File: config.mk
export PLATFORM = ihp-sg13g2
export DESIGN_NAME = rpc_reg_init_seq
export DESIGN_NICKNAME = d
export VERILOG_FILES = /design/src/rtl/rpc_reg_init_seq.sv
export SDC_FILE = /design/constraint.sdc
export NUM_CORES = 1
export LEC_CHECK = 0
export ABC_AREA = 1
export BUFFER_PORTS_ARGS = -buffer_cell sg13g2_buf_2
export CORE_MARGIN = 20
export CORE_UTILIZATION = 42
export DETAILED_ROUTE_END_ITERATION = 8
export PLACE_DENSITY = 0.85
export SETUP_SLACK_MARGIN = 0.5
export SLEW_MARGIN = 10
export SYNTH_ARGS = -nofsm -noshare
export SYNTH_HDL_FRONTEND = slang
export SYNTH_SLANG_ARGS = --single-unit
File: constraint.sdc
create_clock -name clk_i -period 1.5 [get_ports clk_i]
set_clock_uncertainty 0.2 [all_clocks]
set_input_delay 0.075 -clock clk_i [delete_from_list [all_inputs] [get_ports clk_i]]
set_output_delay 0.075 -clock clk_i [all_outputs]
set_load 0.03 [all_outputs]
File: src/rtl/rpc_reg_init_seq.sv
// Boot-time register-write sequencer: 1-cycle start latency, 2 cycles/entry (4 with RPC_INIT_READBACK_EN).
// Holds each request until reg_ready_i or timeout; failed attempts are retried after a one-cycle gap.
module rpc_reg_init_seq #(
    parameter int unsigned REG_ADDR_WIDTH = 48,
    parameter int unsigned REG_DATA_WIDTH = 32,
    parameter int unsigned NumEntries     = 8,
    parameter int unsigned MaxRetries     = 3,
    parameter int unsigned TimeoutCycles  = 1024,
    parameter logic [NumEntries-1:0][REG_ADDR_WIDTH-1:0] InitAddr = '0,
    parameter logic [NumEntries-1:0][REG_DATA_WIDTH-1:0] InitData = '0,
    parameter logic [NumEntries-1:0][REG_DATA_WIDTH-1:0] InitMask = '1,
    localparam int unsigned IdxW = (NumEntries > 1) ? $clog2(NumEntries) : 1
) (
    input  logic                        clk_i,
    input  logic                        rst_i,
    input  logic                        start_i,
    output logic                        busy_o,
    output logic                        done_o,
    output logic                        error_o,
    output logic [IdxW-1:0]             err_idx_o,
    output logic [REG_ADDR_WIDTH-1:0]   reg_addr_o,
    output logic                        reg_write_o,
    output logic [REG_DATA_WIDTH-1:0]   reg_wdata_o,
    output logic [REG_DATA_WIDTH/8-1:0] reg_wstrb_o,
    output logic                        reg_valid_o,
    input  logic [REG_DATA_WIDTH-1:0]   reg_rdata_i,
    input  logic                        reg_ready_i,
    input  logic                        reg_error_i
);

    localparam int unsigned RetryW = $clog2(MaxRetries + 1);
    localparam int unsigned TmoW   = $clog2(TimeoutCycles);

    typedef enum logic [2:0] {
        S_IDLE,
        S_WRITE,
        S_GAP,
`ifdef RPC_INIT_READBACK_EN
        S_READ,
`endif
        S_DONE,
        S_FAIL
    } state_t;

    state_t            state_q, state_d;
    logic [IdxW-1:0]   idx_q, idx_d;
    logic [RetryW-1:0] retry_q, retry_d;
    logic [TmoW-1:0]   tcnt_q, tcnt_d;
    logic              xfer_st;
    logic              rd_ok;
    logic              last_entry;
    logic              xfer_ok;
    logic              xfer_fail;

`ifdef RPC_INIT_READBACK_EN
    logic rd_pend_q, rd_pend_d;

    assign xfer_st = (state_q == S_WRITE) || (state_q == S_READ);
    // Writes always pass this qualifier; reads compare only the masked bits.
    assign rd_ok   = (state_q == S_WRITE) ||
                     ((reg_rdata_i & InitMask[idx_q]) == (InitData[idx_q] & InitMask[idx_q]));
`else
    logic unused_rdata;

    assign xfer_st      = (state_q == S_WRITE);
    assign rd_ok        = 1'b1;
    assign unused_rdata = ^{reg_rdata_i, InitMask};
`endif

    assign last_entry = (idx_q == IdxW'(NumEntries - 1));

    always_ff @(posedge clk_i) begin
        if (rst_i) begin
            state_q   <= S_IDLE;
            idx_q     <= '0;
            retry_q   <= '0;
            tcnt_q    <= '0;
`ifdef RPC_INIT_READBACK_EN
            rd_pend_q <= 1'b0;
`endif
        end else begin
            state_q   <= state_d;
            idx_q     <= idx_d;
            retry_q   <= retry_d;
            tcnt_q    <= tcnt_d;
`ifdef RPC_INIT_READBACK_EN
            rd_pend_q <= rd_pend_d;
`endif
        end
    end

    always_comb begin
        state_d   = state_q;
        idx_d     = idx_q;
        retry_d   = retry_q;
        tcnt_d    = tcnt_q;
        xfer_ok   = 1'b0;
        xfer_fail = 1'b0;
`ifdef RPC_INIT_READBACK_EN
        rd_pend_d = rd_pend_q;
`endif

        case (state_q)
            S_IDLE, S_DONE, S_FAIL: begin
                if (start_i) begin
                    state_d = S_WRITE;
                    idx_d   = '0;
                    retry_d = '0;
`ifdef RPC_INIT_READBACK_EN
                    rd_pend_d = 1'b0;
`endif
                end
            end
            S_GAP: begin
`ifdef RPC_INIT_READBACK_EN
                state_d = rd_pend_q ? S_READ : S_WRITE;
`else
                state_d = S_WRITE;
`endif
            end
            default: ;
        endcase

        if (xfer_st) begin
            // A completing handshake takes priority over an expiring timeout.
            if (reg_ready_i) begin
                if (!reg_error_i && rd_ok) xfer_ok = 1'b1;
                else                       xfer_fail = 1'b1;
            end else if (tcnt_q == TmoW'(TimeoutCycles - 1)) begin
                xfer_fail = 1'b1;
            end else begin
                tcnt_d = tcnt_q + 1'b1;
            end

            if (xfer_ok) begin
`ifdef RPC_INIT_READBACK_EN
                if (state_q == S_WRITE) begin
                    state_d   = S_GAP;
                    rd_pend_d = 1'b1;
                end else begin
                    rd_pend_d = 1'b0;
`endif
                    if (last_entry) begin
                        state_d = S_DONE;
                    end else begin
                        idx_d   = idx_q + 1'b1;
                        retry_d = '0;
                        state_d = S_GAP;
                    end
`ifdef RPC_INIT_READBACK_EN
                end
`endif
            end else if (xfer_fail) begin
`ifdef RPC_INIT_READBACK_EN
                rd_pend_d = 1'b0;
`endif
                if (int'(retry_q) + 1 == int'(MaxRetries)) begin
                    state_d = S_FAIL;
                end else begin
                    retry_d = retry_q + 1'b1;
                    state_d = S_GAP;
                end
            end
        end

        if (state_d != state_q) tcnt_d = '0;

        reg_valid_o = 1'b0;
        reg_write_o = 1'b0;
        reg_addr_o  = '0;
        reg_wdata_o = '0;
        reg_wstrb_o = '0;
        case (state_q)
            S_WRITE: begin
                reg_valid_o = 1'b1;
                reg_write_o = 1'b1;
                reg_addr_o  = InitAddr[idx_q];
                reg_wdata_o = InitData[idx_q];
                reg_wstrb_o = '1;
            end
`ifdef RPC_INIT_READBACK_EN
            S_READ: begin
                reg_valid_o = 1'b1;
                reg_addr_o  = InitAddr[idx_q];
            end
`endif
            default: ;
        endcase

        busy_o    = xfer_st || (state_q == S_GAP);
        done_o    = (state_q == S_DONE);
        error_o   = (state_q == S_FAIL);
        err_idx_o = (state_q == S_FAIL) ? idx_q : '0;
    end

endmodule
File: ihp-sg13g2_excerpts/config.mk
# Excerpt of ihp-sg13g2/config.mk
# A value set with ?= is a default, which the design's own settings replace.
export DONT_USE_CELLS += \
sg13g2_lgcp_1 \
sg13g2_sighold \
sg13g2_slgcp_1 \
sg13g2_dfrbp_2
export IO_PLACER_V ?= Metal2
export IO_PLACER_H ?= Metal3
export MIN_ROUTING_LAYER    ?= Metal2
export MAX_ROUTING_LAYER    ?= Metal5
File: ihp-sg13g2_excerpts/tech.lef
# Excerpt of ihp-sg13g2/lef/sg13g2_tech.lef
LAYER Metal1
  TYPE ROUTING ;
  DIRECTION HORIZONTAL ;
  PITCH 0.42 ;
  WIDTH 0.16 ;
END Metal1
LAYER Metal2
  TYPE ROUTING ;
  DIRECTION VERTICAL ;
  PITCH 0.48 ;
  WIDTH 0.20 ;
END Metal2
LAYER Metal3
  TYPE ROUTING ;
  DIRECTION HORIZONTAL ;
  PITCH 0.42 ;
  WIDTH 0.20 ;
END Metal3
LAYER Metal4
  TYPE ROUTING ;
  DIRECTION VERTICAL ;
  PITCH 0.48 ;
  WIDTH 0.20 ;
END Metal4
LAYER Metal5
  TYPE ROUTING ;
  DIRECTION HORIZONTAL ;
  PITCH 0.42 ;
  WIDTH 0.20 ;
END Metal5
# Excerpt of ihp-sg13g2/lef/sg13g2_stdcell.lef
SITE CoreSite
  CLASS CORE ;
  SIZE 0.48 BY 3.78 ;
END CoreSite
File: ihp-sg13g2_excerpts/setRC.tcl
# Excerpt of ihp-sg13g2/setRC.tcl
# kohm/um and pF/um, for estimates until the routed wires are extracted.
set_layer_rc -layer Metal2 -resistance 2.53519E-03 -capacitance 1.69121E-04
set_layer_rc -layer Metal3 -resistance 1.54329E-03 -capacitance 1.82832E-04
set_layer_rc -layer Metal4 -resistance 6.31424E-04 -capacitance 1.66454E-04
set_layer_rc -layer Metal5 -resistance 6.84051E-04 -capacitance 8.57431E-05
set_wire_rc -signal -resistance 2.07259E-03 -capacitance 1.73072E-04
set_wire_rc -clock -resistance 2.48603E-03 -capacitance 1.44812E-04
File: ihp-sg13g2_excerpts/cells.lib
/* Excerpt of the cell library that the flow read, with its values unchanged. It holds, for a
   selection of cell families, the type with the most total area after synthesis (run 1). It also
   covers part of the worst setup path after layout (run 1). Delay tables are given for some arcs of
   that path, cut to the rows and columns near its slews and loads. Further tables are examples,
   with their first few index points only. Other cells, attributes and tables are omitted. */
/* ihp-sg13g2/lib/sg13g2_stdcell_typ_1p20V_25C.lib */
library (sg13g2_stdcell_typ_1p20V_25C) {
  delay_model : table_lookup;
  capacitive_load_unit (1,pf);
  leakage_power_unit : "1pW";
  time_unit : "1ns";
  voltage_unit : "1V";
  nom_temperature : 25;
  nom_voltage : 1.2;
  operating_conditions (sg13g2_stdcell_typ_1p20V_25C) {
    process : 1;
    temperature : 25;
    voltage : 1.2;
  }
  power_lut_template (POWER_7x7ds1) {
    variable_1 : input_transition_time;
    variable_2 : total_output_net_capacitance;
  }
  lu_table_template (TIMING_DELAY_7x7ds1) {
    variable_1 : input_net_transition;
    variable_2 : total_output_net_capacitance;
  }
  power_lut_template (passive_POWER_7x1ds1) {
    variable_1 : input_transition_time;
  }
  cell (sg13g2_a21oi_1) {
    area : 9.072;
    pin (Y) {
      direction : "output";
      function : "!((A1*A2)+B1)";
      max_capacitance : 0.3;
      timing () {
        related_pin : "A2";
        timing_sense : negative_unate;
        timing_type : combinational;
        cell_rise (TIMING_DELAY_7x7ds1) {
          index_1 ("0.0186, 0.0966");
          index_2 ("0.001, 0.0234");
          values ( \
            "0.0549455, 0.186451", \
            "0.0831245, 0.219637" \
          );
        }
      }
    }
    pin (A1) {
      direction : "input";
      capacitance : 0.00301392;
    }
    pin (A2) {
      direction : "input";
      capacitance : 0.00304949;
    }
    pin (B1) {
      direction : "input";
      capacitance : 0.00287829;
    }
  }
  cell (sg13g2_buf_1) {
    area : 7.2576;
    cell_leakage_power : 110.317;
    pin (X) {
      direction : "output";
      function : "A";
      max_capacitance : 0.3;
      internal_power () {
        related_pin : "A";
        rise_power (POWER_7x7ds1) {
          index_1 ("0.0186, 0.0966, 0.174");
          index_2 ("0.001, 0.0234");
          values ( \
            "0.00571442, 0.00612442", \
            "0.00544305, 0.00577911", \
            "0.00548104, 0.00572757" \
          );
        }
      }
    }
    pin (A) {
      direction : "input";
      capacitance : 0.00226339;
    }
  }
  cell (sg13g2_buf_2) {
    area : 9.072;
    pin (X) {
      direction : "output";
      function : "A";
      max_capacitance : 0.6;
      timing () {
        related_pin : "A";
        timing_sense : positive_unate;
        timing_type : combinational;
        cell_fall (TIMING_DELAY_7x7ds1) {
          index_1 ("0.0186, 0.0966, 0.174");
          index_2 ("0.001, 0.0468");
          values ( \
            "0.0610477, 0.122568", \
            "0.0973287, 0.160149", \
            "0.121182, 0.185907" \
          );
        }
      }
    }
    pin (A) {
      direction : "input";
      capacitance : 0.00261926;
    }
  }
  cell (sg13g2_dfrbpq_1) {
    area : 48.9888;
    cell_leakage_power : 510.516;
    pin (Q) {
      direction : "output";
      function : "IQ";
      max_capacitance : 0.3;
      timing () {
        related_pin : "CLK";
        timing_sense : non_unate;
        timing_type : rising_edge;
        cell_rise (TIMING_DELAY_7x7ds1) {
          index_1 ("0.0186, 0.0966");
          index_2 ("0.001, 0.0234, 0.039");
          values ( \
            "0.156312, 0.221556, 0.264872", \
            "0.193883, 0.259702, 0.303134" \
          );
        }
      }
    }
    pin (CLK) {
      direction : "input";
      capacitance : 0.00276968;
      internal_power () {
        rise_power (passive_POWER_7x1ds1) {
          index_1 ("0.0186, 0.0966, 0.174");
          values ( \
            "0.0110468, 0.0106605, 0.0106869" \
          );
        }
      }
    }
    pin (D) {
      direction : "input";
      capacitance : 0.00141962;
    }
    pin (RESET_B) {
      direction : "input";
      capacitance : 0.00508666;
    }
    ff (IQ,IQN) {
      clear : "RESET_B'";
      clocked_on : "CLK";
      next_state : "D";
    }
  }
  cell (sg13g2_inv_1) {
    area : 5.4432;
    cell_leakage_power : 63.0032;
    pin (Y) {
      direction : "output";
      function : "!(A)";
      max_capacitance : 0.3;
    }
    pin (A) {
      direction : "input";
      capacitance : 0.00286745;
    }
  }
  cell (sg13g2_nand2_1) {
    area : 7.2576;
    cell_leakage_power : 81.2456;
    pin (Y) {
      direction : "output";
      function : "!(A*B)";
      max_capacitance : 0.3;
    }
    pin (A) {
      direction : "input";
      capacitance : 0.00288593;
    }
    pin (B) {
      direction : "input";
      capacitance : 0.00297812;
    }
  }
  cell (sg13g2_nand2_2) {
    area : 10.8864;
    pin (Y) {
      direction : "output";
      function : "!(A*B)";
      max_capacitance : 0.6;
      timing () {
        related_pin : "A";
        timing_sense : negative_unate;
        timing_type : combinational;
        cell_rise (TIMING_DELAY_7x7ds1) {
          index_1 ("0.0966, 0.174");
          index_2 ("0.001, 0.0468");
          values ( \
            "0.0389719, 0.129352", \
            "0.0479238, 0.162963" \
          );
        }
        cell_fall (TIMING_DELAY_7x7ds1) {
          index_1 ("0.0186, 0.0966");
          index_2 ("0.001, 0.0468");
          values ( \
            "0.027759, 0.128487", \
            "0.0486642, 0.169885" \
          );
        }
      }
    }
    pin (A) {
      direction : "input";
      capacitance : 0.00559162;
    }
    pin (B) {
      direction : "input";
      capacitance : 0.00571313;
    }
  }
  cell (sg13g2_nand3_1) {
    area : 9.072;
    pin (Y) {
      direction : "output";
      function : "!(A*B*C)";
      max_capacitance : 0.3;
      timing () {
        related_pin : "B";
        timing_sense : negative_unate;
        timing_type : combinational;
        cell_fall (TIMING_DELAY_7x7ds1) {
          index_1 ("0.0186, 0.0966, 0.174");
          index_2 ("0.001, 0.0234, 0.039");
          values ( \
            "0.0533148, 0.188643, 0.281644", \
            "0.0793009, 0.223065, 0.316535", \
            "0.0964369, 0.254611, 0.349713" \
          );
        }
      }
    }
    pin (A) {
      direction : "input";
      capacitance : 0.00287977;
    }
    pin (B) {
      direction : "input";
      capacitance : 0.00300949;
    }
    pin (C) {
      direction : "input";
      capacitance : 0.00297917;
    }
  }
  cell (sg13g2_nor2_1) {
    area : 7.2576;
    cell_leakage_power : 82.9235;
    pin (Y) {
      direction : "output";
      function : "!(A+B)";
      max_capacitance : 0.3;
    }
    pin (A) {
      direction : "input";
      capacitance : 0.00304068;
    }
    pin (B) {
      direction : "input";
      capacitance : 0.00291906;
    }
  }
  cell (sg13g2_nor2_2) {
    area : 10.8864;
    pin (Y) {
      direction : "output";
      function : "!(A+B)";
      max_capacitance : 0.3;
      timing () {
        related_pin : "B";
        timing_sense : negative_unate;
        timing_type : combinational;
        cell_rise (TIMING_DELAY_7x7ds1) {
          index_1 ("0.0186, 0.0966, 0.174");
          index_2 ("0.001, 0.0234");
          values ( \
            "0.0310609, 0.0993172", \
            "0.0515849, 0.133242", \
            "0.062146, 0.161613" \
          );
        }
      }
    }
    pin (A) {
      direction : "input";
      capacitance : 0.00580332;
    }
    pin (B) {
      direction : "input";
      capacitance : 0.00560432;
    }
  }
}
After elaboration in Yosys (flattened, before gate mapping). Memories as Yosys holds them, arrays and structs flattened. A register that Yosys moved wholly into a read port is not among the register bits. Index checks and enable logic that the tools add are counted.

Flip-flop bits (word level): 18. Bits in read-only memories: 640. Input bits: 37. Output and inout bits: 92. Word-level logic and storage cells: 61. Memories: 2.

Add/sub/neg operators: 4. $lt $le $gt $ge: 1. Equal/unequal tests: 8. Muxes and demuxes: 35. Bitwise logic cells: 2. Reduce and logical (&&, ||, !) cells: 5.

Memories: (name not given) (depth 8, bits a word 48, read ports 1, clocked after Yosys merged registers in 1, wr ports 0, line 177) `reg_addr_o = InitAddr[idx_q];`; (name not given) (depth 8, bits a word 32, read ports 1, clocked after Yosys merged registers in 1, wr ports 0, line 178) `reg_wdata_o = InitData[idx_q];`.

Operators by type and width (count): 48-bit 2-to-1 mux (2); 32-bit 2-to-1 mux (2); 3-bit 2-to-1 mux (13); 2-bit 2-to-1 mux (7); 10-bit by 1-bit adder with 10-bit output (second input constant) (1); 10-bit equality test (second input constant) (1); 3-bit by 2-bit equality test with 1-bit output (second input constant) (3); 1-bit 2-to-1 mux (9); 3-bit equality test (second input constant) (2); 3-bit one-hot mux with 2 select lines (1); 3-bit by 4-bit less-than comparator with 1-bit output (second input constant) (1); 4-bit 2-to-1 mux (1); 2-bit by 1-bit adder with 3-bit output (second input constant) (1); 3-bit by 1-bit adder with 3-bit output (second input constant) (1); 3-bit by 1-bit equality test with 1-bit output (second input constant) (1); 3-bit logical NOT (1); 3-bit != test (1); 3-bit AND reduction (1); 3-bit OR reduction (1); 2-bit by 1-bit adder with 2-bit output (second input constant) (1); 1-bit inverter (2); 2-bit OR reduction (1); 1-bit logical OR (1).

Depth between registers and ports, before layout. Gate-level depths: netlist (run 1).

Depth after elaboration: 9. Mapped depth: 10. Gate-level depth less buffers: 10.

Worst setup path before layout (run 1). No wires, ideal clock.

Path type: register to register. From: register state_q[0]. To: register tcnt_q[4]. Setup time: 125 ps. Data arrival time: 1133 ps. Data required time: 1175 ps. Slack: 42 ps. Stages on the path, launching flop included: 8. Path buffers: 1. Period minus slack after synthesis: 1458 ps. Path through: dfrbpq_1 inv_4 nor3_2 nand3_1 buf_4 nor2b_1 xor2_1 nor2b_1.

Cells in the longest elaborated chain, start to end: 8. Elaborated cells between the ends (all ways): 14. Those cells by class: eq/ne (5); mux (5); reduce/logical (4).

Ends and longest elaborated chain: from (decl) (line 45) `state_t state_q, state_d;`; from (signal assigned) (line 82) `state_q <= state_d;`; 3-bit by 2-bit equality test with 1-bit output, or another cell as far along (line 103) `case (state_q)`; 3-bit OR reduction (line 103); 3-bit one-hot mux with 2 select lines (line 103); 3-bit 2-to-1 mux (line 153) `end else if (xfer_fail) begin`; 3-bit 2-to-1 mux (line 135) `if (xfer_ok) begin`; 3-bit 2-to-1 mux (line 124) `if (xfer_st) begin`; 3-bit != test (line 166) `if (state_d != state_q) tcnt_d = '0;`; 2-bit OR reduction (no source line); to (signal assigned) (line 85) `tcnt_q <= tcnt_d;`; to (decl) (line 48) `logic [TmoW-1:0] tcnt_q, tcnt_d;`.

Several ways; a longest one is shown, not always the timed one. A chain may end at the register's enable or synchronous reset.

Worst setup path after layout (run 1).
From: register tcnt_q[2]. To: register state_q[2].

Cells in the longest elaborated chain, start to end: 7.

Ends and longest elaborated chain: 10-bit equality test (line 129) `end else if (tcnt_q == TmoW'(TimeoutCycles - 1)) begin`; 1-bit 2-to-1 mux (line 129); 1-bit 2-to-1 mux (line 126) `if (reg_ready_i) begin`; 1-bit 2-to-1 mux (line 124); 3-bit 2-to-1 mux (line 153); 3-bit 2-to-1 mux (line 135); 3-bit 2-to-1 mux (line 124).

Every way passes these cells. The select of a mux whose other input is x is not followed.

Cells and area after synthesis (run 1), for the excerpt's cell types.
Instances and area: dfrbpq_1 (count 18, area of all instances 881.8 µm²); buf_1 (count 85, area of all instances 616.9 µm²); nor2_1 (count 23, area of all instances 166.9 µm²); nand2_1 (count 19, area of all instances 137.9 µm²); inv_1 (count 19, area of all instances 103.4 µm²); nand3_1 (count 11, area of all instances 99.8 µm²); a21oi_1 (count 7, area of all instances 63.5 µm²); nand2_2 (count 4, area of all instances 43.5 µm²); nor2_2 (count 1, area of all instances 10.9 µm²); other types (14) (count 41, area of all instances 424.5 µm²); all cells (count 228, area of all instances 2549.2 µm²).

Slew, load and delay along the final worst setup path (run 1). Extracted parasitics: loads include the wires, and delays are computed at the effective capacitance, not at the whole load.

Path type: register to register. Clock arrival at the launching flip-flop: 0.1919 ns.

Arc by arc: dfrbpq_1 (arc CLK->Q, edge in and out rise->rise, wire delay to the input 0.0000 ns, slew at the input 0.0428 ns, fanout 2, output load 0.0092 pF, cell delay 0.1918 ns); nand3_1 (arc C->Y, edge in and out rise->fall, wire delay to the input 0.0001 ns, slew at the input 0.0469 ns, fanout 2, output load 0.0103 pF, cell delay 0.1235 ns); nor2_2 (arc B->Y, edge in and out fall->rise, wire delay to the input 0.0001 ns, slew at the input 0.1065 ns, fanout 2, output load 0.0120 pF, cell delay 0.0942 ns); nand3_1 (arc B->Y, edge in and out rise->fall, wire delay to the input 0.0001 ns, slew at the input 0.0779 ns, fanout 2, output load 0.0092 pF, cell delay 0.1250 ns); nand2_2 (arc A->Y, edge in and out fall->rise, wire delay to the input 0.0000 ns, slew at the input 0.1036 ns, fanout 3, output load 0.0165 pF, cell delay 0.0710 ns); nand2_2 (arc A->Y, edge in and out rise->fall, wire delay to the input 0.0002 ns, slew at the input 0.0565 ns, fanout 2, output load 0.0117 pF, cell delay 0.0638 ns); buf_2 (arc A->X, edge in and out fall->fall, wire delay to the input 0.0001 ns, slew at the input 0.0512 ns, fanout 1, output load 0.0060 pF, cell delay 0.0830 ns); nor2_2 (arc B->Y, edge in and out fall->rise, wire delay to the input 0.0000 ns, slew at the input 0.0236 ns, fanout 3, output load 0.0159 pF, cell delay 0.0782 ns); nand3_1 (arc A->Y, edge in and out rise->fall, wire delay to the input 0.0001 ns, slew at the input 0.0837 ns, fanout 1, output load 0.0050 pF, cell delay 0.0914 ns); a21oi_1 (arc A2->Y, edge in and out fall->rise, wire delay to the input 0.0000 ns, slew at the input 0.0737 ns, fanout 1, output load 0.0057 pF, cell delay 0.1034 ns).

Data arrival time: 1.2181 ns. Data required time: 1.3552 ns. Slack: 0.1372 ns.

==> run metrics, run 1 <==
CTS Buf Count=5; total track usage=under 10%; yosys warns=1; Post-route DRC=0; leak pwr=150.9 nW; Post-Route WL=a little over 7000 µm; H-tree depth=2; Startpoint Class=flip-flop; share of layout cells above drive strength 1=between 20% and 30%; Worst-Skew Late Latency=0.19 ns; CTS Root Cell=buf_4; post-synthesis register bit count=18; Worst slew margin=92.98%; CP top delay family=simple AND/OR/NAND/NOR gates; final instance area=3663 µm²; antenna cells=0; Final TNS setup=0 ns; Syn Inst Count=~230; core area=5550 µm²; RSZ-0062 raised after global routing=yes; slack of the worst reg-to-reg path=0.14 ns; post-layout worst setup margin=0.1372 ns; Die X=117.9 µm; Synth-to-Final Area Change=43.70%; first-pass GRT wire length=9367 µm; post-route worst hold slack=0.01753 ns; Crit Path Category=flip-flop to flip-flop; Setup WS pre-CTS=~0.12 ns; clk buf depth=2; die area=between 10000 and 15000 µm²; Critical Path Sink Type=flip-flop; grt peak-use layer=Metal2; detail-routed via count per cell=4.427; Final Setup Violations=0; post-layout util=66.00%; area share of the largest cell type after synthesis=34.59%; Power Dens Cells=350.2 nW/µm²; min Tclk post-route=1.363 ns; area leader, netlist=dfrbpq_1; Vert. Die Dim=roughly 120 µm; max cap viols=0; Min-Delay Path Class=input port to flip-flop; IO Count=roughly 130; Metal4 usage=0%; Area after DPL=between 2000 and 3000 µm²; Hold Vio Cnt, Final=0; Metal3 global-route usage=9.371%; max-fanout violation count=0; f_max=733.8 MHz; Design Power=1.283 mW; slowest cell delay on critical path=0.19 ns; post-DR wirelength/cell=24.07 µm; clk sinks=18; routability cong.=0.5688; CP required=1.36 ns; CTS tree=done; drt first pass iters=4; crit share post-route=between 90% and 100%; register area share after synthesis=34.59%; worst path cell trace=nand3_1, nor2_2, nand3_1, nand2_2, nand2_2, buf_2, nor2_2, nand3_1, a21oi_1; Initial Util=45.93%; final cell count without fillers=300; mapped cell area=2549 µm²; Max IR drop VDD=2.955 mV; worst slew pin tran=~0.18 ns; grt total ovfl=0; vias=1328; synth top area cells=dfrbpq_1, buf_1, nor2_1, nand2_1, nor2b_1; HPWL after detailed placement=4487 µm; Starting DRT DRC Count=62; IO Port Bufs=16; Slowest cell on crit path=dfrbpq_1; tap cells=0; GRT Metal2 Usage=17.71%; placed cell count=262; critical path arrival=1.22 ns; vias in the first global route=~1200; buffer and inverter count on the worst path=1; top_reg_cell synth=dfrbpq_1; largest net degree at the start of global routing=8; CP Max Fanout=3; Pins Over Slew Limit=0; Avg Inst Size Synth=11.18 µm²; # nets final=336; site row count=19; antenna-violating nets left=0; post-synth cell types=23; most used cell, CP=nand3_1; status=completed; clock-pin slew on the worst setup and hold paths=0.04 ns; initial antenna violation count=0
-- metal layers --
| layer | routed length [µm] | up-vias |
|---|---|---|
| Metal1 | - | 674 |
| Metal2 | 4073 | 620 |
| Metal3 | 2967 | 34 |
| Metal4 | 180 | 0 |
| Metal5 | 0 | - |
-- cell usage in the layout, fill, tap and decap left out, types with 3 or more instances in the layout --
cell type and count:
tielo 80, buf_1 22, inv_1 18, tiehi 18, nand2_1 16, nor2_1 14, buf_2 14, dfrbpq_1 13
nand3_1 11, nor2_2 10, buf_8 10, nor2b_1 9, o21ai_1 8, nand2_2 7, buf_16 7, nor2b_2 6
a21oi_1 6, buf_4 5, dfrbpq_2 5, xnor2_1 4, inv_2 3
-- worst reg2reg max path, delay by kind of cell (launching register included) --
| kind | cells | stage delay [ns] |
|---|---|---|
| compound gates | 1 | 0.10 |
| buf+inv | 1 | 0.08 |
| flops | 1 | 0.19 |
| simple gates | 7 | 0.64 |
-- cells by family after synthesis --
family | count (synthesis) | share of synthesized area [%]
AO/OA/AOI/OAI | 17 | 6.262
other | 2 | 0.5694
XOR/XNOR | 6 | 3.416
flip-flops | 18 | 34.59
AND/OR/NAND/NOR | 79 | 25.91
buffers and inverters | 106 | 29.25
-- path summary, 6_finish.rpt --
check	start	to	depth (start not counted)
worst max-delay path	tcnt_q[2]	state_q[2]	9
worst min-delay path	start_i	state_q[1]	4
worst max register to register	tcnt_q[2]	state_q[2]	9
worst min register to register	idx_q[0]	idx_q[0]	1
-- sequential cells by signal (all words and copies together) (netlist names) --
name	cells
tcnt_q	10
idx_q	3
state_q	3
retry_q	2
-- report_power, final --
part,internal [mW],switching [mW],total [mW]
clock,0.134,0.119,0.253
sequential,0.660,0.00499,0.665
combinational,0.128,0.237,0.365
total,0.922,0.361,1.28
-- final cells by class --
class | count | area (µm²)
timing repair buffer | 54 | 865.5
clock buffer | 6 | 79.83
fill | 252 | 1887
tie | 98 | 711.2
sequential | 18 | 890.9
multi-input combinational | 102 | 985.2
clock inverter | 2 | 10.89
inverter | 20 | 119.8
-- synth_stat cells (2+ instances only) --
master     n
nand2_1   19
buf_1     85
xnor2_1    4
nor3_1     2
nor2_1    23
nor2b_1   15
inv_1     19
xor2_1     2
nand2b_1   2
nand3_1   11
o21ai_1    8
a21oi_1    7
dfrbpq_1  18
nand2_2    4
-- what timing repair did --
action / CTS / global route
resized for setup: 50 / 10
pin swaps: 13 / 10
setup buffers: 19 / 9
hold buffers: 2 / 0
gates cloned: 0 / 0
endpoints found under the setup margin: 30 / 30
endpoints found under the hold margin: 8 / 0
Power figures use the tool's default switching activity.
==> run 2: changes to the inputs <==
==> constraint.sdc (replaced) <==
create_clock -name clk_i -period 1.4 [get_ports clk_i]
set_clock_uncertainty 0.2 [all_clocks]
set_input_delay 0.07 -clock clk_i [delete_from_list [all_inputs] [get_ports clk_i]]
set_output_delay 0.07 -clock clk_i [all_outputs]
set_load 0.03 [all_outputs]
==> run 2 against run 1 <==
The run now ends with setup timing unresolved; design area grew 4.5%; highest routed layer unchanged; sequential share of layout area shrank 1.1 points; first-iteration DRC count grew 95%; largest power group unchanged; setup slack lost 0.20 ns; clock power grew 4%.
==> run metrics, run 2 (same netlist as run 1, synthesis figures left out) <==
Die X=117.9 µm (unchanged); clock-pin slew on the worst setup and hold paths=0.04 ns (about the same); failing checks=setup timing; clk sinks=18 (unchanged); IO Port Bufs=16 (unchanged); f_max=683.5 MHz (-6.9%); site row count=19 (unchanged); Initial Util=45.93% (unchanged); initial antenna violation count=0 (unchanged); Metal3 wire length=3016 µm (+1.7%); multi-input combinational cell area=1011 µm² (+2.6%); Largest regs=tcnt_q (10), idx_q (3), state_q (3); fillers=230 (-8.7%); grt total ovfl=0 (unchanged); Pins Over Slew Limit=0 (unchanged); max-fanout violation count=0 (unchanged); Vert. Die Dim=117.9 µm (unchanged); clk buf depth=2 (unchanged); crit share post-route=104.5% (+14 points); drt first pass iters=4 (unchanged); CP required=1.26 ns (-0.10 ns); Final Setup Violations=10 (+10); die area=13900 µm² (unchanged); Slowest cell on crit path=dfrbpq_1; first-pass GRT wire length=8690 µm (-7.2%); placed cell count=264 (+0.76%); Synth-to-Final Area Change=50.18%; CTS tree=done; Starting DRT DRC Count=121 (+95%); final cell count without fillers=305 (+1.7%); CTS Root Cell=buf_4; most common cell after layout, fill and taps aside=tielo; tap cells=0 (unchanged); DRT Metal2 WL=4302 µm (+5.6%); min Tclk post-route=1.463 ns (+0.1003 ns); max cap viols=0 (unchanged); Crit Path Category=flip-flop to flip-flop; RSZ-0062 raised after global routing=yes; antenna cells=0 (unchanged); most used cell, CP=nand2_2; Post-Route WL=7710 µm (+6.8%); Power Dens Cells=364.8 nW/µm² (+4.2%); Post-route DRC=0 (unchanged); antenna-violating nets left=0 (unchanged); Worst slew margin=91.76% (-1.2 points); Critical Path Sink Type=flip-flop; post-layout worst setup margin=-0.06313 ns (-0.2003 ns); CTS Buf Count=5 (unchanged); Worst-Skew Late Latency=0.19 ns (about the same); total track usage=5.898% (-0.60 points); slowest cell delay on critical path=0.20 ns (about the same); Setup WS pre-CTS=0.02660 ns (-0.09561 ns); worst slew pin tran=0.2065 ns (+0.03058 ns); Metal4 routed WL=391 µm (+120%); Hold Vio Cnt, Final=0 (unchanged); leak pwr=147.3 nW (-2.4%); # nets final=342 (+1.8%); buffer and inverter count on the worst path=1 (unchanged); detail-routed via count per cell=4.675 (+5.6%); Largest register FFs=10 (unchanged); largest net degree at the start of global routing=8 (unchanged); CP top delay family=simple AND/OR/NAND/NOR gates; Min-Delay Path Class=input port to flip-flop; IO Count=129 (unchanged); HPWL after detailed placement=4518 µm (+0.68%); post-DR wirelength/cell=25.28 µm (+5.0%); largest register by flop count=tcnt_q; most frequent cells in the layout=tielo, buf_1, tiehi; vias in the first global route=1252 (+0.56%); Startpoint Class=flip-flop; core area=5550 µm² (unchanged); routability cong.=0.5686 (about the same); H-tree depth=2 (unchanged); worst path cell trace=nand3_1, nor2_2, nand3_1, nand2_2, nand2_2, nand2_2, nand2_2, nand2_2, nand2_2, buf_8, nor2b_1; Max IR drop VDD=5.450 mV (+84%); CP Max Fanout=5 (+2); share of layout cells above drive strength 1=27.54% (+3.9 points); critical path arrival=1.32 ns (+0.10 ns); status=finished, violations left; Reg area=889.1 µm² (-0.20%); vias=1426 (+7.4%)
run 2: cell count changes in the layout (fill, tap and decap cells not counted), sizes merged:
cell  before  now
buf       58   63
run 2: routing by layer:
metal | part of all wire, % | GRT usage, %
Metal5 | 0 | 0
Metal4 | 5.1 | 0
Metal3 | 39 | 8.318
Metal2 | 56 | 16.31
run 2: repair_timing:
| item | CTS | global route |
|---|---|---|
| hold buffers | 2 | 0 |
| setup buffers | 23 | 9 |
| endpoints found under the setup margin | 30 | 30 |
| resized for setup | 47 | 32 |
| endpoints found under the hold margin | 8 | 0 |
| pin swaps | 11 | 11 |
run 2: final cells by class:
type                       count  area share [%]
clock buffer                   5           1.896
clock inverter                 2          0.2844
inverter                      20           3.507
multi-input combinational    102           26.40
sequential                    18           23.22
tie                           98           18.58
timing repair buffer          60           26.11
run 2: tightest hold or removal path: stages:
cell and delay, ns:
buf_2 0.07, o21ai_1 0.10, nand2_1 0.09, a21oi_2 0.07
run 2: worst paths after layout:
path              from  slack, ns  depth (start not counted)          to
max          tcnt_q[0]      -0.06                         11   tcnt_q[3]
min            start_i       0.05                          4  state_q[1]
max reg2reg  tcnt_q[0]      -0.06                         11   tcnt_q[3]
min reg2reg   idx_q[0]       0.13                          1    idx_q[0]
run 2: stage by stage:
stage	utilization, %	area [µm²]	power, mW	hold slack, ns	setup TNS [ns]
global route	68.98	3828	1.439	0.06886	-1.711
finish	68.98	3828	1.397	0.04914	-0.2742
CTS	61.72	3426	1.278	-0.02115	0
detailed placement	51.95	2883	0.9567	0.05687	0
floorplan	-	3286	0.9654	-0.07732	-0.07317
global placement	51.95	2883	0.9532	0.05450	0
run 2: report_power, final:
part / total (mW) / switching, mW / internal (mW)
logic: 0.421 / 0.263 / 0.158
registers: 0.712 / 0.00602 / 0.706
clock network: 0.263 / 0.128 / 0.136
total: 1.40 / 0.396 / 1.00
==> run 3: changes to the inputs <==
--- a/config.mk
+++ b/config.mk
@@ -7,12 +7,14 @@
 export LEC_CHECK = 0
 export ABC_AREA = 1
 export BUFFER_PORTS_ARGS = -buffer_cell sg13g2_buf_2
+export CELL_PAD_IN_SITES_DETAIL_PLACEMENT = 1
+export CELL_PAD_IN_SITES_GLOBAL_PLACEMENT = 1
 export CORE_MARGIN = 20
-export CORE_UTILIZATION = 42
+export CORE_UTILIZATION = 28
 export DETAILED_ROUTE_END_ITERATION = 8
 export PLACE_DENSITY = 0.85
 export SETUP_SLACK_MARGIN = 0.5
-export SLEW_MARGIN = 10
+export SLEW_MARGIN = 20
 export SYNTH_ARGS = -nofsm -noshare
 export SYNTH_HDL_FRONTEND = slang
 export SYNTH_SLANG_ARGS = --single-unit
==> run 3 against run 2 <==
The flow still finishes with violations (setup timing); design area is 4.0% lower; core utilization is 26 points lower; die area is 32% higher; register-to-register slack better by 0.06 ns; critical path type unchanged; largest cell class unchanged; largest power group unchanged.
==> run metrics, run 3 (same netlist as run 1, synthesis figures left out) <==
f_max=713.9 MHz (+4.5%); most frequent cells in the layout=tielo, buf_1, inv_1, tiehi, nand2_1; slowest cell delay on critical path=0.20 ns (about the same); H-tree depth=2 (unchanged); Pins Over Slew Limit=0 (unchanged); RSZ-0062 raised after global routing=yes; Area after DPL=2867 µm² (-0.57%); vias=1308 (-8.3%); # nets final=335 (-2.0%); GRT Metal2 Usage=12.60% (-3.7 points); Metal4 routed WL=249 µm (-36%); detail-routed via count per cell=4.375 (-6.4%); largest register by flop count=tcnt_q; Critical Path Sink Type=flip-flop; total track usage=4.565% (-1.3 points); max cap viols=0 (unchanged); post-layout worst setup margin=-0.0007029 ns (+0.06242 ns); initial antenna violation count=0 (unchanged); Die X=135.4 µm (+15%); Power Dens Cells=379.0 nW/µm² (+3.9%); Min-Delay Path Class=input port to flip-flop; Final Setup Violations=1 (-9); clock-pin slew on the worst setup and hold paths=0.04 ns (about the same); critical path arrival=1.25 ns (-0.07 ns); Vert. Die Dim=135.4 µm (+15%); post-layout util=42.61% (-26 points); min Tclk post-route=1.401 ns (-0.06242 ns); antenna-violating nets left=0 (unchanged); CP Max Fanout=3 (-2); first-pass GRT wire length=8928 µm (+2.7%); max-fanout violation count=0 (unchanged); antenna cells=0 (unchanged); routability cong.=0.5409 (-4.9%); CTS tree=done; tap cells=0 (unchanged); Metal3 wire length=2569 µm (-15%); status=finished, violations left; share of layout cells above drive strength 1=23.08% (-4.5 points); worst path cell trace=nand3_1, nor2_2, nand3_1, nand2_2, nand2_2, buf_1, nor2_2, nand3_1, a21oi_1; core area=8622 µm² (+55%); Max IR drop VDD=1.942 mV (-64%); IO Port Bufs=16 (unchanged); Post-Route WL=7472 µm (-3.1%); grt peak-use layer=Metal2; CP required=1.25 ns (about the same); most common cell after layout, fill and taps aside=tielo; Final TNS setup=-0.0007029 ns (+0.2735 ns); site row count=24 (+5); DRT Metal2 WL=4653 µm (+8.2%); largest net degree at the start of global routing=8 (unchanged); post-DR wirelength/cell=24.99 µm (-1.1%); die area=18340 µm² (+32%); Initial Util=29.57% (-16 points); worst slew pin tran=0.2739 ns (+0.06744 ns); CTS Buf Count=5 (unchanged); Starting DRT DRC Count=68 (-44%); Metal3 global-route usage=6.443% (-1.9 points); most used cell, CP=nand3_1; final instance area=3674 µm² (-4.0%); Hold Vio Cnt, Final=0 (unchanged); clk sinks=18 (unchanged); IO Count=129 (unchanged); Synth-to-Final Area Change=44.13%; vias in the first global route=1279 (+2.2%); failing checks=setup timing; Worst slew margin=89.07% (-2.7 points); CTS Root Cell=buf_4; leak pwr=299.5 nW (+100%); drt first pass iters=4 (unchanged); Worst-Skew Late Latency=0.19 ns (about the same); Metal4 usage=0% (unchanged); Slowest cell on crit path=dfrbpq_2; Startpoint Class=flip-flop; HPWL after detailed placement=4933 µm (+9.2%); grt total ovfl=0 (unchanged); Post-route DRC=0 (unchanged); crit share post-route=100.1% (-4.5 points); clk buf depth=2 (unchanged); Crit Path Category=flip-flop to flip-flop; Largest register FFs=10 (unchanged); Largest regs=tcnt_q (10), idx_q (3), state_q (3); fillers=644 (+180%)
## run 3: critical path: cells and delay by family, from the launching register on
| family | cells | cell delay, ns |
|---|---|---|
| buffers and inverters | 1 | 0.09 |
| DFF | 1 | 0.20 |
| AOI/OAI and AO/OA | 1 | 0.10 |
| and+or+nand+nor | 7 | 0.69 |
## run 3: what timing repair did
| item | CTS | global route |
|---|---|---|
| gates resized for setup | 34 | 26 |
| setup buffers | 17 | 9 |
| pin swaps | 7 | 10 |
| endpoints found under the setup margin | 30 | 30 |
| endpoints found under the hold margin | 8 | 0 |
| hold buffers | 2 | 0 |
## run 3: power by group
group | switching [mW] | total [mW] | internal (mW)
clock | 0.135 | 0.280 | 0.144
sequential | 0.00554 | 0.711 | 0.706
combinational | 0.256 | 0.402 | 0.146
## run 3: path summary, 6_finish.rpt
kind | startpoint | to | slack, ns | cells past startpoint
worst min register to register | retry_q[0] | retry_q[0] | 0.15 | 2
worst max register to register | tcnt_q[1] | state_q[2] | -0.0007 | 9
worst max-delay path | tcnt_q[1] | state_q[2] | -0.0007 | 9
worst min-delay path | start_i | state_q[1] | 0.03 | 4
## run 3: cell type report
| class | instances | area [µm²] | share of cell area [%] |
|---|---|---|---|
| Inverter | 20 | 119.8 | 3.259 |
| Timing Repair Buffer | 53 | 874.5 | 23.80 |
| Clock buffer | 6 | 79.83 | 2.173 |
| Tie cell | 98 | 711.2 | 19.36 |
| Sequential cell | 18 | 890.9 | 24.25 |
| Multi-Input combinational cell | 102 | 987.0 | 26.86 |
| Clock inverter | 2 | 10.89 | 0.2963 |
## run 3: metrics by stage
stage | std cells | worst slack [ns] | hold WS, ns | power [mW]
floorplan | 324 | -0.02036 | -0.07732 | 0.9654
global placement | 263 | 0.05130 | 0.06498 | 0.9516
detailed placement | 263 | 0.04036 | 0.07479 | 0.9551
CTS | 290 | 0.07118 | -0.02775 | 1.296
global route | 299 | -0.06745 | 0.03667 | 1.443
finish | 299 | -0.0007029 | 0.03162 | 1.393
## run 3: routing by layer
metal	up-vias	part of all wire, %
Metal2	602	62
Metal4	0	3.3
Metal5	-	0
Metal1	674	-
Metal3	32	34
